### config.mk
export PLATFORM = ihp-sg13g2
export DESIGN_NAME = alu_ctrl_seq_flat
export DESIGN_NICKNAME = d
export VERILOG_FILES = /design/src/rtl/alu_ctrl_pkg.sv /design/src/rtl/alu_ctrl_seq_if.sv /design/src/rtl/alu_ctrl_decode.sv /design/src/rtl/alu_ctrl_seq.sv /design/src/flat_wrapper.sv
export SDC_FILE = /design/constraint.sdc
export NUM_CORES = 1
export LEC_CHECK = 0
export BUFFER_PORTS_ARGS = -buffer_cell sg13g2_buf_2
export CAP_MARGIN = 10
export CORE_AREA = 20 20 83 86
export CTS_CLUSTER_SIZE = 5
export DETAILED_ROUTE_END_ITERATION = 16
export DIE_AREA = 0 0 103 106
export GPL_TIMING_DRIVEN = 0
export PLACE_DENSITY = 0.64
export SYNTH_ARGS = -nofsm -noshare
export SYNTH_HDL_FRONTEND = slang
export SYNTH_SLANG_ARGS = --single-unit
### constraint.sdc
create_clock -name clk_i -period 1.1 [get_ports clk_i]
set_input_delay 0.055 -clock clk_i [delete_from_list [all_inputs] [get_ports clk_i]]
set_output_delay 0.055 -clock clk_i [all_outputs]
set_load 0.05 [all_outputs]
### src/rtl/alu_ctrl_pkg.sv
// Shared ALU control codes, op-class / funct7 encodings and sequencer state type.
// Used by alu_ctrl_seq and alu_ctrl_decode (RV32M gated by ALU_CTRL_SEQ_M_EXT_EN).
package alu_ctrl_pkg;
  localparam int unsigned CODE_W = 5;
  typedef logic [CODE_W-1:0] code_t;

  localparam code_t ALU_ADD    = 5'd0,  ALU_SLL   = 5'd1,  ALU_SRA  = 5'd2,  ALU_SUB  = 5'd3,
                    ALU_XOR    = 5'd4,  ALU_JAL   = 5'd5,  ALU_LUI  = 5'd6,  ALU_BGE  = 5'd7,
                    ALU_BNE    = 5'd8,  ALU_OR    = 5'd9,  ALU_AND  = 5'd10, ALU_SRL  = 5'd11,
                    ALU_SLT    = 5'd12, ALU_SLTU  = 5'd13, ALU_BEQ  = 5'd14, ALU_BLT  = 5'd15,
                    ALU_BLTU   = 5'd16, ALU_BGEU  = 5'd17, ALU_MUL  = 5'd18, ALU_MULH = 5'd19,
                    ALU_MULHSU = 5'd20, ALU_MULHU = 5'd21, ALU_DIV  = 5'd22, ALU_DIVU = 5'd23,
                    ALU_REM    = 5'd24, ALU_REMU  = 5'd25;

  localparam logic [2:0] OP_RTYPE  = 3'b000, OP_IARITH = 3'b101, OP_LDST = 3'b110,
                         OP_BRANCH = 3'b010, OP_JAL    = 3'b011, OP_LUI  = 3'b001,
                         OP_AUIPC  = 3'b100;

  localparam logic [6:0] F7_BASE = 7'b0000000, F7_ALT = 7'b0100000, F7_MEXT = 7'b0000001;

  typedef enum logic [1:0] {S_IDLE, S_RESP, S_WAIT} state_t;
endpackage

### src/rtl/alu_ctrl_seq_if.sv
// Decode-to-execute handshake bundle of alu_ctrl_seq; slave = sequencer, master = issue side.
interface alu_ctrl_seq_if #(
  parameter int unsigned ALU_CTRL_W = 5
) ();
  logic                  flush_i;
  logic                  in_valid_i;
  logic                  in_ready_o;
  logic [2:0]            alu_op_i;
  logic [2:0]            funct_3_i;
  logic [6:0]            funct_7_i;
  logic                  out_valid_o;
  logic                  out_ready_i;
  logic [ALU_CTRL_W-1:0] alu_ctrl_o;
  logic                  illegal_o;
  logic                  multicycle_o;
  logic                  mc_start_o;
  logic                  busy_o;

  modport slave (
    input  flush_i, in_valid_i, alu_op_i, funct_3_i, funct_7_i, out_ready_i,
    output in_ready_o, out_valid_o, alu_ctrl_o, illegal_o, multicycle_o, mc_start_o, busy_o
  );

  modport master (
    output flush_i, in_valid_i, alu_op_i, funct_3_i, funct_7_i, out_ready_i,
    input  in_ready_o, out_valid_o, alu_ctrl_o, illegal_o, multicycle_o, mc_start_o, busy_o
  );
endinterface

### src/rtl/alu_ctrl_decode.sv
// Combinational alu_op/funct3/funct7 -> ALU control decode.
// RV32M rows exist only with ALU_CTRL_SEQ_M_EXT_EN; otherwise funct7 0000001 is illegal.
module alu_ctrl_decode
  import alu_ctrl_pkg::*;
#(
  parameter int unsigned ALU_CTRL_W = 5
) (
  input  logic [2:0]            alu_op_i,
  input  logic [2:0]            funct_3_i,
  input  logic [6:0]            funct_7_i,
  output logic [ALU_CTRL_W-1:0] alu_ctrl_o,
  output logic                  illegal_o,
  output logic                  is_mul_o,
  output logic                  is_div_o
);
  code_t code;

  always_comb begin
    code      = ALU_ADD;
    illegal_o = 1'b0;
    is_mul_o  = 1'b0;
    is_div_o  = 1'b0;
    case (alu_op_i)
      OP_RTYPE: begin
        if (funct_7_i == F7_BASE) begin
          case (funct_3_i)
            3'b000:  code = ALU_ADD;
            3'b001:  code = ALU_SLL;
            3'b010:  code = ALU_SLT;
            3'b011:  code = ALU_SLTU;
            3'b100:  code = ALU_XOR;
            3'b101:  code = ALU_SRL;
            3'b110:  code = ALU_OR;
            default: code = ALU_AND;
          endcase
        end else if (funct_7_i == F7_ALT) begin
          case (funct_3_i)
            3'b000:  code = ALU_SUB;
            3'b101:  code = ALU_SRA;
            default: illegal_o = 1'b1;
          endcase
`ifdef ALU_CTRL_SEQ_M_EXT_EN
        end else if (funct_7_i == F7_MEXT) begin
          // mul..remu are consecutive codes in funct3 order
          code     = ALU_MUL + code_t'(funct_3_i);
          is_mul_o = !funct_3_i[2];
          is_div_o = funct_3_i[2];
`endif
        end else begin
          illegal_o = 1'b1;
        end
      end
      OP_IARITH: begin
        case (funct_3_i)
          3'b000:  code = ALU_ADD;
          3'b010:  code = ALU_SLT;
          3'b011:  code = ALU_SLTU;
          3'b100:  code = ALU_XOR;
          3'b110:  code = ALU_OR;
          3'b111:  code = ALU_AND;
          3'b001:  if (funct_7_i == F7_BASE) code = ALU_SLL; else illegal_o = 1'b1;
          default: begin
            if (funct_7_i == F7_BASE)     code = ALU_SRL;
            else if (funct_7_i == F7_ALT) code = ALU_SRA;
            else                          illegal_o = 1'b1;
          end
        endcase
      end
      OP_LDST, OP_AUIPC: code = ALU_ADD;
      OP_BRANCH: begin
        case (funct_3_i)
          3'b000:  code = ALU_BEQ;
          3'b001:  code = ALU_BNE;
          3'b100:  code = ALU_BLT;
          3'b101:  code = ALU_BGE;
          3'b110:  code = ALU_BLTU;
          3'b111:  code = ALU_BGEU;
          default: illegal_o = 1'b1;
        endcase
      end
      OP_JAL:  code = ALU_JAL;
      OP_LUI:  code = ALU_LUI;
      default: illegal_o = 1'b1;
    endcase
  end

  assign alu_ctrl_o = illegal_o ? '0 : ALU_CTRL_W'(code);
endmodule

### src/rtl/alu_ctrl_seq.sv
// Registered, handshaked ALU control with fixed-latency mul/div sequencing.
// Multi-cycle support (counter, mc_start/busy/multicycle) only with ALU_CTRL_SEQ_M_EXT_EN.
module alu_ctrl_seq
  import alu_ctrl_pkg::*;
#(
  parameter int unsigned XLEN       = 32,
  parameter int unsigned ALU_CTRL_W = 5,
  parameter int unsigned MUL_LAT    = 3,
  parameter int unsigned DIV_LAT    = XLEN + 1
) (
  input  logic           clk_i,
  input  logic           rst_n_i,
  alu_ctrl_seq_if.slave  bus
);
  if (MUL_LAT < 2 || DIV_LAT < 2) begin : g_lat_check
    $error("alu_ctrl_seq: MUL_LAT and DIV_LAT must both be >= 2");
  end

  state_t                state_q, state_d;
  logic                  out_valid_q, out_valid_d;
  logic                  illegal_q, illegal_d;
  logic [ALU_CTRL_W-1:0] alu_ctrl_q, alu_ctrl_d;
  logic [ALU_CTRL_W-1:0] dec_ctrl;
  logic                  dec_ill, dec_mul, dec_div;
  logic                  in_ready, accept, mc_go, cnt_done;

  alu_ctrl_decode #(.ALU_CTRL_W(ALU_CTRL_W)) u_decode (
    .alu_op_i   (bus.alu_op_i),
    .funct_3_i  (bus.funct_3_i),
    .funct_7_i  (bus.funct_7_i),
    .alu_ctrl_o (dec_ctrl),
    .illegal_o  (dec_ill),
    .is_mul_o   (dec_mul),
    .is_div_o   (dec_div)
  );

  assign in_ready = !bus.flush_i &&
                    (state_q == S_IDLE || (state_q == S_RESP && bus.out_ready_i));
  assign accept   = bus.in_valid_i && in_ready;
  assign mc_go    = dec_mul | dec_div;

  always_comb begin
    state_d     = state_q;
    out_valid_d = out_valid_q;
    alu_ctrl_d  = alu_ctrl_q;
    illegal_d   = illegal_q;
    if (bus.flush_i) begin
      state_d     = S_IDLE;
      out_valid_d = 1'b0;
    end else if (accept) begin
      alu_ctrl_d  = dec_ctrl;
      illegal_d   = dec_ill;
      state_d     = mc_go ? S_WAIT : S_RESP;
      out_valid_d = !mc_go;
    end else begin
      case (state_q)
        S_RESP: if (bus.out_ready_i) begin
          state_d     = S_IDLE;
          out_valid_d = 1'b0;
        end
        S_WAIT: if (cnt_done) begin
          state_d     = S_RESP;
          out_valid_d = 1'b1;
        end
        default: ;
      endcase
    end
  end

  always_ff @(posedge clk_i or negedge rst_n_i) begin
    if (!rst_n_i) begin
      state_q     <= S_IDLE;
      out_valid_q <= 1'b0;
      alu_ctrl_q  <= '0;
      illegal_q   <= 1'b0;
    end else begin
      state_q     <= state_d;
      out_valid_q <= out_valid_d;
      alu_ctrl_q  <= alu_ctrl_d;
      illegal_q   <= illegal_d;
    end
  end

`ifdef ALU_CTRL_SEQ_M_EXT_EN
  localparam int unsigned MAX_LAT = (MUL_LAT > DIV_LAT) ? MUL_LAT : DIV_LAT;
  localparam int unsigned CNT_W   = $clog2(MAX_LAT + 1);

  logic [CNT_W-1:0] cnt_q, cnt_d;
  logic             mc_start_q, mc_start_d;
  logic             busy_q, busy_d;
  logic             multicycle_q, multicycle_d;

  // Counter loads LAT-1 so the result lands exactly LAT cycles after acceptance.
  always_comb begin
    cnt_d        = cnt_q;
    mc_start_d   = 1'b0;
    busy_d       = busy_q;
    multicycle_d = multicycle_q;
    if (bus.flush_i) begin
      cnt_d        = '0;
      busy_d       = 1'b0;
      multicycle_d = 1'b0;
    end else if (accept) begin
      multicycle_d = 1'b0;
      if (mc_go) begin
        cnt_d      = dec_div ? CNT_W'(DIV_LAT - 1) : CNT_W'(MUL_LAT - 1);
        mc_start_d = 1'b1;
        busy_d     = 1'b1;
      end
    end else if (state_q == S_WAIT) begin
      cnt_d = cnt_q - CNT_W'(1);
      if (cnt_done) begin
        busy_d       = 1'b0;
        multicycle_d = 1'b1;
      end
    end else if (state_q == S_RESP && bus.out_ready_i) begin
      multicycle_d = 1'b0;
    end
  end

  always_ff @(posedge clk_i or negedge rst_n_i) begin
    if (!rst_n_i) begin
      cnt_q        <= '0;
      mc_start_q   <= 1'b0;
      busy_q       <= 1'b0;
      multicycle_q <= 1'b0;
    end else begin
      cnt_q        <= cnt_d;
      mc_start_q   <= mc_start_d;
      busy_q       <= busy_d;
      multicycle_q <= multicycle_d;
    end
  end

  assign cnt_done         = (cnt_q == CNT_W'(1));
  assign bus.mc_start_o   = mc_start_q;
  assign bus.busy_o       = busy_q;
  assign bus.multicycle_o = multicycle_q;
`else
  assign cnt_done         = 1'b0;
  assign bus.mc_start_o   = 1'b0;
  assign bus.busy_o       = 1'b0;
  assign bus.multicycle_o = 1'b0;
`endif

  assign bus.in_ready_o  = in_ready;
  assign bus.out_valid_o = out_valid_q;
  assign bus.alu_ctrl_o  = alu_ctrl_q;
  assign bus.illegal_o   = illegal_q;
endmodule

### src/flat_wrapper.sv
// flat-port wrapper written by rule: the top's interface ports become plain ports
module alu_ctrl_seq_flat import alu_ctrl_pkg::*;
#(
  parameter int unsigned XLEN       = 32,
  parameter int unsigned ALU_CTRL_W = 5,
  parameter int unsigned MUL_LAT    = 3,
  parameter int unsigned DIV_LAT    = XLEN + 1
)
  (clk_i, rst_n_i, bus_flush_i, bus_in_valid_i, bus_alu_op_i, bus_funct_3_i, bus_funct_7_i, bus_out_ready_i, bus_in_ready_o, bus_out_valid_o, bus_alu_ctrl_o, bus_illegal_o, bus_multicycle_o, bus_mc_start_o, bus_busy_o);
  alu_ctrl_seq_if #(.ALU_CTRL_W(ALU_CTRL_W)) bus_i ();
  input  logic clk_i;
  input  logic rst_n_i;
  input wire logic [$bits(bus_i.flush_i)-1:0] bus_flush_i;
  input wire logic [$bits(bus_i.in_valid_i)-1:0] bus_in_valid_i;
  input wire logic [$bits(bus_i.alu_op_i)-1:0] bus_alu_op_i;
  input wire logic [$bits(bus_i.funct_3_i)-1:0] bus_funct_3_i;
  input wire logic [$bits(bus_i.funct_7_i)-1:0] bus_funct_7_i;
  input wire logic [$bits(bus_i.out_ready_i)-1:0] bus_out_ready_i;
  output wire logic [$bits(bus_i.in_ready_o)-1:0] bus_in_ready_o;
  output wire logic [$bits(bus_i.out_valid_o)-1:0] bus_out_valid_o;
  output wire logic [$bits(bus_i.alu_ctrl_o)-1:0] bus_alu_ctrl_o;
  output wire logic [$bits(bus_i.illegal_o)-1:0] bus_illegal_o;
  output wire logic [$bits(bus_i.multicycle_o)-1:0] bus_multicycle_o;
  output wire logic [$bits(bus_i.mc_start_o)-1:0] bus_mc_start_o;
  output wire logic [$bits(bus_i.busy_o)-1:0] bus_busy_o;
  assign bus_i.flush_i = bus_flush_i;
  assign bus_i.in_valid_i = bus_in_valid_i;
  assign bus_i.alu_op_i = bus_alu_op_i;
  assign bus_i.funct_3_i = bus_funct_3_i;
  assign bus_i.funct_7_i = bus_funct_7_i;
  assign bus_i.out_ready_i = bus_out_ready_i;
  assign bus_in_ready_o = bus_i.in_ready_o;
  assign bus_out_valid_o = bus_i.out_valid_o;
  assign bus_alu_ctrl_o = bus_i.alu_ctrl_o;
  assign bus_illegal_o = bus_i.illegal_o;
  assign bus_multicycle_o = bus_i.multicycle_o;
  assign bus_mc_start_o = bus_i.mc_start_o;
  assign bus_busy_o = bus_i.busy_o;
  alu_ctrl_seq #(.XLEN(XLEN), .ALU_CTRL_W(ALU_CTRL_W), .MUL_LAT(MUL_LAT), .DIV_LAT(DIV_LAT)) u_core (.clk_i(clk_i), .rst_n_i(rst_n_i), .bus(bus_i));
endmodule
==> results.sh, run 1 <==
export IMPL_routedWlPerCell_um=22.2
export IMPL_core_rowCount=16
export IMPL_syn2layout_area_growth_pct=24.5
export IMPL_outcome="complete, no violations"
export IMPL_max_freq_ghz=1.10
export IMPL_reg2reg_from="u_core.state_q[0]"
export IMPL_gp_congestion=0.540
export IMPL_cts_buffers=3
export IMPL_drv_fanout=0
export IMPL_cp_depth=7
export IMPL_worst_setup_path_type="primary input to flop"
export IMPL_path_max_fanout=8
export IMPL_finalCritPeriodShare_pct=82.3
export IMPL_initial_core_util_pct=30.7
export IMPL_synth_cell_types=27
export IMPL_gr_max_usage_layer="Metal2"
export IMPL_die_area_mm2=0.0109
export IMPL_drtPass1Iterations=4
export IMPL_core_area_mm2=0.00377
export IMPL_antenna_found_initial=0
export IMPL_powerDensity_mw_per_mm2=487
export IMPL_power_uw=701
export IMPL_ant_nets=0
export IMPL_postCtsHoldBufs=0
export IMPL_yosysMostFrequentCell="a21oi_1"
export IMPL_grt_max_degree=9
export IMPL_grt_usage_pct=3.77
export IMPL_synth_seq_cells=7
export IMPL_hold_depth=2
export IMPL_syn_area_mm2=0.00116
export IMPL_metal3_length_mm=1.22
export IMPL_cap_violations=0
export IMPL_grt_overflow=0
export IMPL_ys_flop_type="dfrbpq_1"
export IMPL_hp_class="primary input to flop"
export IMPL_cts_root_buffer="buf_2"
export IMPL_path_cells="buf_4 -> buf_1 -> or2_1 -> a221oi_1 -> or4_1 -> a221oi_1 -> a21oi_1"
export IMPL_cts_setup_buffers=0
export IMPL_vias=731
export IMPL_die_y_um=106
export IMPL_portBuffers=22
export IMPL_cp_top_family="simple AND/OR/NAND/NOR gates"
export IMPL_cp_arrival_ns=0.94
export IMPL_period_needed_ns=0.905
export IMPL_grt_setup_unrepaired="false"
export IMPL_place_area_mm2=0.00141
export IMPL_critical_path_buf_inv_count=2
export IMPL_setup_worst_path_end="u_core.bus.illegal_o"
export IMPL_antenna_cells=0
export IMPL_ctsResizeCount=0
export IMPL_clock_latency_ns=0.16
export IMPL_place_hpwl_mm=2.36
export IMPL_synth_seq_area_share_pct=29.6
export IMPL_wl_metal4_um=79
export IMPL_syn_avg_cell_area_um2=12.6
export IMPL_clock_sinks=7
export IMPL_clkTransAtPathRegs_ns=0.05
export IMPL_worst_r2r_setup_slack_ns=0.20
export IMPL_ys_warnings_count=1
export IMPL_cts_tree="done"
export IMPL_synth_top_area_cell="dfrbpq_1"
export IMPL_grt_pass1_vias=762
export IMPL_gr_usage_metal3_pct=5.83
export IMPL_drive_gt1_share_pct=24.8
export IMPL_yosysTopAreaCellShare_pct=29.6
export IMPL_metal4_usage_pct=0
export IMPL_wirelength_metal2_mm=1.48
export IMPL_final_nets=144
export IMPL_timing_hold_violations_final=0
export IMPL_taps=0
export IMPL_routed_wirelength_mm=2.78
export IMPL_slowest_delay_ns=0.18
export IMPL_synthTopCellsByArea="dfrbpq_1, a21oi_1, nor3_1"
export IMPL_startpoint="bus_alu_op_i[0]"
export IMPL_setup_viol=0
export IMPL_reg2reg_depth=5
export IMPL_synth_cells=92
export IMPL_cp_start_kind="primary input"
export IMPL_worst_pin_slew_ns=0.277
export IMPL_route_detailed_drc=0
export IMPL_htree_levels=1
export IMPL_rr_endpoint="u_core.bus.alu_ctrl_o[2]"
export IMPL_path_common_cell="a221oi_1"
export IMPL_crit_required_ns=1.13
export IMPL_critPathSlowestCell="or2_1"
export IMPL_drt_iter0_markers=30
export IMPL_grt_pass1_wl_mm=4.57
export IMPL_final_max_slew_viol_count=0
export IMPL_io_pins=29
export IMPL_grt_use_metal2_pct=9.84
export IMPL_ir_worst_vdd_v=0.000593
export IMPL_fin_tns_setup_ns=0
export IMPL_finalClockSkew_ns=0.00581
export IMPL_synth_top_cells_by_count="a21oi_1, nor3_1, dfrbpq_1"
export IMPL_design_area_mm2=0.00144
export IMPL_p_leak_nw=148
export IMPL_die_w_um=103
export IMPL_max_slew_margin_pct=89.0
export IMPL_end_kind="flop"
export IMPL_cts_buffer_depth=2
export IMPL_viasPerCell=5.85
[logic make-up (layout without fill, tap and decap cells)]
kind of cell,after synthesis,in the layout,synth area share [%]
flops,7,7,29.6
mux,1,1,1.57
buf+inv,15,46,9.56
other cells,1,3,0.627
simple gates,42,42,35.3
xor+xnor,2,2,2.51
compound gates,24,24,20.8
[registers in the layout (all words and copies together), names as in the netlist]
signal                 cells
u_core.state_q             1
u_core.bus.alu_ctrl_o      5
u_core.bus.illegal_o       1
[placed cells by master (no fill, tap or decap)]
cell | synthesis | final
nand2_1 | 6 | 6
nor4_2 | 2 | 2
a22oi_1 | 2 | 2
a221oi_1 | 3 | 3
nor2b_1 | 2 | 2
xnor2_1 | 1 | 1
a21o_1 | 1 | 1
a21oi_1 | 12 | 12
nand4_1 | 1 | 1
buf_2 | 3 | 28
tielo | 1 | 3
dfrbpq_1 | 7 | 7
or4_1 | 2 | 2
xor2_1 | 1 | 1
inv_1 | 6 | 7
nor4_1 | 1 | 1
or2_1 | 2 | 2
nor3_1 | 8 | 8
buf_1 | 5 | 10
nand3b_1 | 2 | 2
mux2_1 | 1 | 1
nand3_1 | 4 | 4
and2_1 | 2 | 2
buf_4 | 1 | 1
o21ai_1 | 6 | 6
nor2_1 | 5 | 5
nand2b_1 | 5 | 5
[final cells by class]
type	count	area [um2]
Clock buffer	3	27.2
Sequential cell	7	343
Clock inverter	1	5.44
Fill cell	266	2330
Multi-Input combinational cell	69	697
Inverter	6	32.7
Timing Repair Buffer	27	236
Buffer	9	78.0
Tie cell	3	21.8
[power by group]
part	internal [mW]	switching (mW)
combinational	0.0697	0.133
sequential	0.376	0.00820
clock	0.0565	0.0578
[metal layers]
metal	part of all wire, %	vias up
Metal5	0	-
Metal4	2.8	0
Metal3	44	23
Metal2	53	314
Metal1	-	394
[worst min-delay path by stage]
stage                start           endpoint  slack, ns
6_report       bus_flush_i  u_core.state_q[0]       0.03
5_1_grt        bus_flush_i  u_core.state_q[0]       0.02
4_1_cts        bus_flush_i  u_core.state_q[0]       0.03
3_5_place_dp   bus_flush_i  u_core.state_q[0]       0.20
3_3_place_gp   bus_flush_i  u_core.state_q[0]       0.19
2_1_floorplan  bus_flush_i  u_core.state_q[0]       0.11
[through the flow]
stage               hold slack [ns]  util, %  worst slack [ns]  cells
floorplan                     0.108        -             0.166     94
global placement              0.192     36.3            0.0775    116
detailed placement            0.195     37.3            0.0258    121
CTS                          0.0281     38.2             0.191    125
global route                 0.0204     38.2             0.103    125
finish                       0.0329     38.2             0.195    125
No activity file was read; power rests on OpenSTA's default activity.
==> run 2: changes to the inputs <==
--- a/config.mk
+++ b/config.mk
@@ -5,6 +5,7 @@
 export SDC_FILE = /design/constraint.sdc
 export NUM_CORES = 1
 export LEC_CHECK = 0
+export ABC_AREA = 1
 export BUFFER_PORTS_ARGS = -buffer_cell sg13g2_buf_2
 export CAP_MARGIN = 10
 export CORE_AREA = 20 20 83 86
@@ -12,7 +13,7 @@
 export DETAILED_ROUTE_END_ITERATION = 16
 export DIE_AREA = 0 0 103 106
 export GPL_TIMING_DRIVEN = 0
-export PLACE_DENSITY = 0.64
+export PLACE_DENSITY = 0.65
 export SYNTH_ARGS = -nofsm -noshare
 export SYNTH_HDL_FRONTEND = slang
 export SYNTH_SLANG_ARGS = --single-unit
==> constraint.sdc (replaced) <==
create_clock -name clk_i -period 0.8 [get_ports clk_i]
set_input_delay 0.04 -clock clk_i [delete_from_list [all_inputs] [get_ports clk_i]]
set_output_delay 0.04 -clock clk_i [all_outputs]
set_load 0.05 [all_outputs]
==> results.sh, run 2 <==
export IMPL_outcome="finished with violations"
export IMPL_violations="negative setup slack"
export IMPL_p_int_uw=701
export IMPL_mostFrequentLayoutCell="buf_2"
export IMPL_cap_violations=0
export IMPL_finalClockSkew_ns=0.00844
export IMPL_antenna_found_initial=0
export IMPL_ir_worst_vdd_v=0.00103
export IMPL_viasPerCell=5.21
export IMPL_grt_use_metal2_pct=10.2
export IMPL_grt_max_degree=9
export IMPL_final_max_slew_viol_count=0
export IMPL_comb_power_share_pct=29.6
export IMPL_syn_area_mm2=0.00112
export IMPL_cp_start_kind="flop"
export IMPL_cts_buffers=3
export IMPL_taps=0
export IMPL_cts_buffer_depth=2
export IMPL_drive_gt1_share_pct=36.9
export IMPL_dp_cells=128
export IMPL_setup_ws_ns=-0.0950
export IMPL_wirelength_metal2_mm=1.45
export IMPL_metal3_length_mm=1.39
export IMPL_max_freq_ghz=1.12
export IMPL_die_area_mm2=0.0109
export IMPL_yosysMostFrequentCell="nor2_1"
export IMPL_synth_cells=101
export IMPL_synth_seq_area_share_pct=30.5
export IMPL_place_hpwl_mm=2.29
export IMPL_clock_sinks=7
export IMPL_power_switching_uw=299
export IMPL_ys_flop_type="dfrbpq_1"
export IMPL_vias=735
export IMPL_whs_ns=0.0122
export IMPL_syn2layout_area_growth_pct=34.5
export IMPL_antenna_cells=0
export IMPL_fin_util_pct=40.1
export IMPL_die_w_um=103
export IMPL_yosysTopAreaCellShare_pct=30.5
export IMPL_drtPass1Iterations=4
export IMPL_crit_required_ns=0.85
export IMPL_gr_max_usage_layer="Metal2"
export IMPL_core_rowCount=16
export IMPL_powerDensity_mw_per_mm2=661
export IMPL_max_slew_margin_pct=91.4
export IMPL_gr_usage_metal3_pct=5.96
export IMPL_cts_root_buffer="buf_2"
export IMPL_hp_class="primary input to flop"
export IMPL_swShare_pct=29.9
export IMPL_io_pins=29
export IMPL_worst_setup_path_type="flop to flop"
export IMPL_p_leak_nw=145
export IMPL_drv_fanout=0
export IMPL_synth_cell_types=21
export IMPL_cp_arrival_ns=0.95
export IMPL_path_max_fanout=2
export IMPL_ant_nets=0
export IMPL_grt_overflow=0
export IMPL_worst_pin_slew_ns=0.215
export IMPL_gp_congestion=0.554
export IMPL_postCtsHoldBufs=0
export IMPL_wl_metal4_um=52
export IMPL_setup_viol=6
export IMPL_syn_avg_cell_area_um2=11.1
export IMPL_cts_tree="done"
export IMPL_sequentialPowerShare_pct=53.6
export IMPL_ys_warnings_count=1
export IMPL_route_detailed_drc=0
export IMPL_portBuffers=24
export IMPL_metal4_usage_pct=0
export IMPL_power_mw=1.00
export IMPL_die_y_um=106
export IMPL_power_frac_clock_pct=16.8
export IMPL_place_ws_ns=-0.212
export IMPL_core_area_mm2=0.00377
export IMPL_routed_wirelength_mm=2.89
export IMPL_drt_iter0_markers=67
export IMPL_period_needed_ns=0.895
export IMPL_grt_setup_unrepaired="true"
export IMPL_synth_seq_cells=7
export IMPL_clock_latency_ns=0.16
export IMPL_design_area_mm2=0.00151
export IMPL_largest_register_ffs=5
export IMPL_end_kind="flop"
export IMPL_grt_pass1_vias=779
export IMPL_fin_tns_setup_ns=-0.455
export IMPL_final_cell_mix="buf_2, nor2_1, nand2_1"
export IMPL_htree_levels=1
export IMPL_timing_hold_violations_final=0
export IMPL_grt_usage_pct=3.87
export IMPL_synth_top_cells_by_count="nor2_1, nand2_1, inv_1, nand3_1, dfrbpq_1"
export IMPL_synthTopCellsByArea="dfrbpq_1, nor2_1, nand2_1"
export IMPL_finalCritPeriodShare_pct=112
export IMPL_routedWlPerCell_um=20.5
export IMPL_initial_core_util_pct=29.8
export IMPL_grt_pass1_wl_mm=4.64
export IMPL_synth_top_area_cell="dfrbpq_1"
export IMPL_final_nets=160
export IMPL_place_area_mm2=0.00137
export IMPL_stdcell_count=141
export IMPL_clkTransAtPathRegs_ns=0.05
run 2: cell count changes in the layout (fill, tap and decap cells not counted), sizes merged, moves of 5 or more:
cell	delta
nand3	+5
nand2	+13
nand2b	-5
inv	+8
a21oi	-7
nor2	+18
run 2: area by class of cell:
class                      instances  area, um2
fill                             262       2260
multi-input combinational         75        679
sequential                         7        345
timing repair buffer              34        318
inverter                          14       87.1
buffer                             4       30.8
clock buffer                       3       27.2
tie                                3       21.8
clock inverter                     1       5.44
run 2: repair_timing:
action	in CTS	in global routing
setup endpoints to repair	6	6
pin swaps	6	7
setup buffers	6	3
resized for setup	6	4
run 2: cells by family (layout without fill, tap and decap cells):
group,Yosys count,after routing,synth area share [%]
simple gates,64,64,49.5
flops,7,7,30.5
buf+inv,18,56,10.2
compound gates,11,11,9.19
other cells,1,3,0.645
run 2: layer usage:
layer / vias to the layer above / part of all wire (%)
Metal5: - / 0
Metal4: 0 / 1.8
Metal3: 13 / 48
Metal2: 321 / 50
Metal1: 401 / -
run 2: critical path: stages, from the launching register on:
cell,delay (ns)
dfrbpq_2,0.19
nor2b_2,0.09
nor2_2,0.07
nand2_2,0.08
buf_1,0.09
nor2_2,0.08
nand2_2,0.07
nor2_2,0.06
a21oi_1,0.05
run 2: path summary, 6_finish.rpt:
check	start	to	slack (ns)	cells after the start
setup / recovery	u_core.state_q[0]	u_core.bus.alu_ctrl_o[0]	-0.09	8
hold / removal	bus_flush_i	u_core.state_q[0]	0.01	2
setup reg to reg	u_core.state_q[0]	u_core.bus.alu_ctrl_o[0]	-0.09	8
hold reg to reg	u_core.bus.alu_ctrl_o[4]	u_core.bus.alu_ctrl_o[4]	0.30	2
max in group asynchronous	rst_n_i	u_core.bus.alu_ctrl_o[3]	0.65	1
min in group asynchronous	rst_n_i	u_core.state_q[0]	0.12	1
run 2: power groups by stage:
stage / combinational [mW] / sequential, mW / clock [mW]
detailed placement: 0.273 / 0.542 / 0
floorplan: 0.100 / 0.614 / 0
finish: 0.296 / 0.536 / 0.168
global route: 0.320 / 0.540 / 0.179
CTS: 0.288 / 0.536 / 0.165
global placement: 0.267 / 0.541 / 0
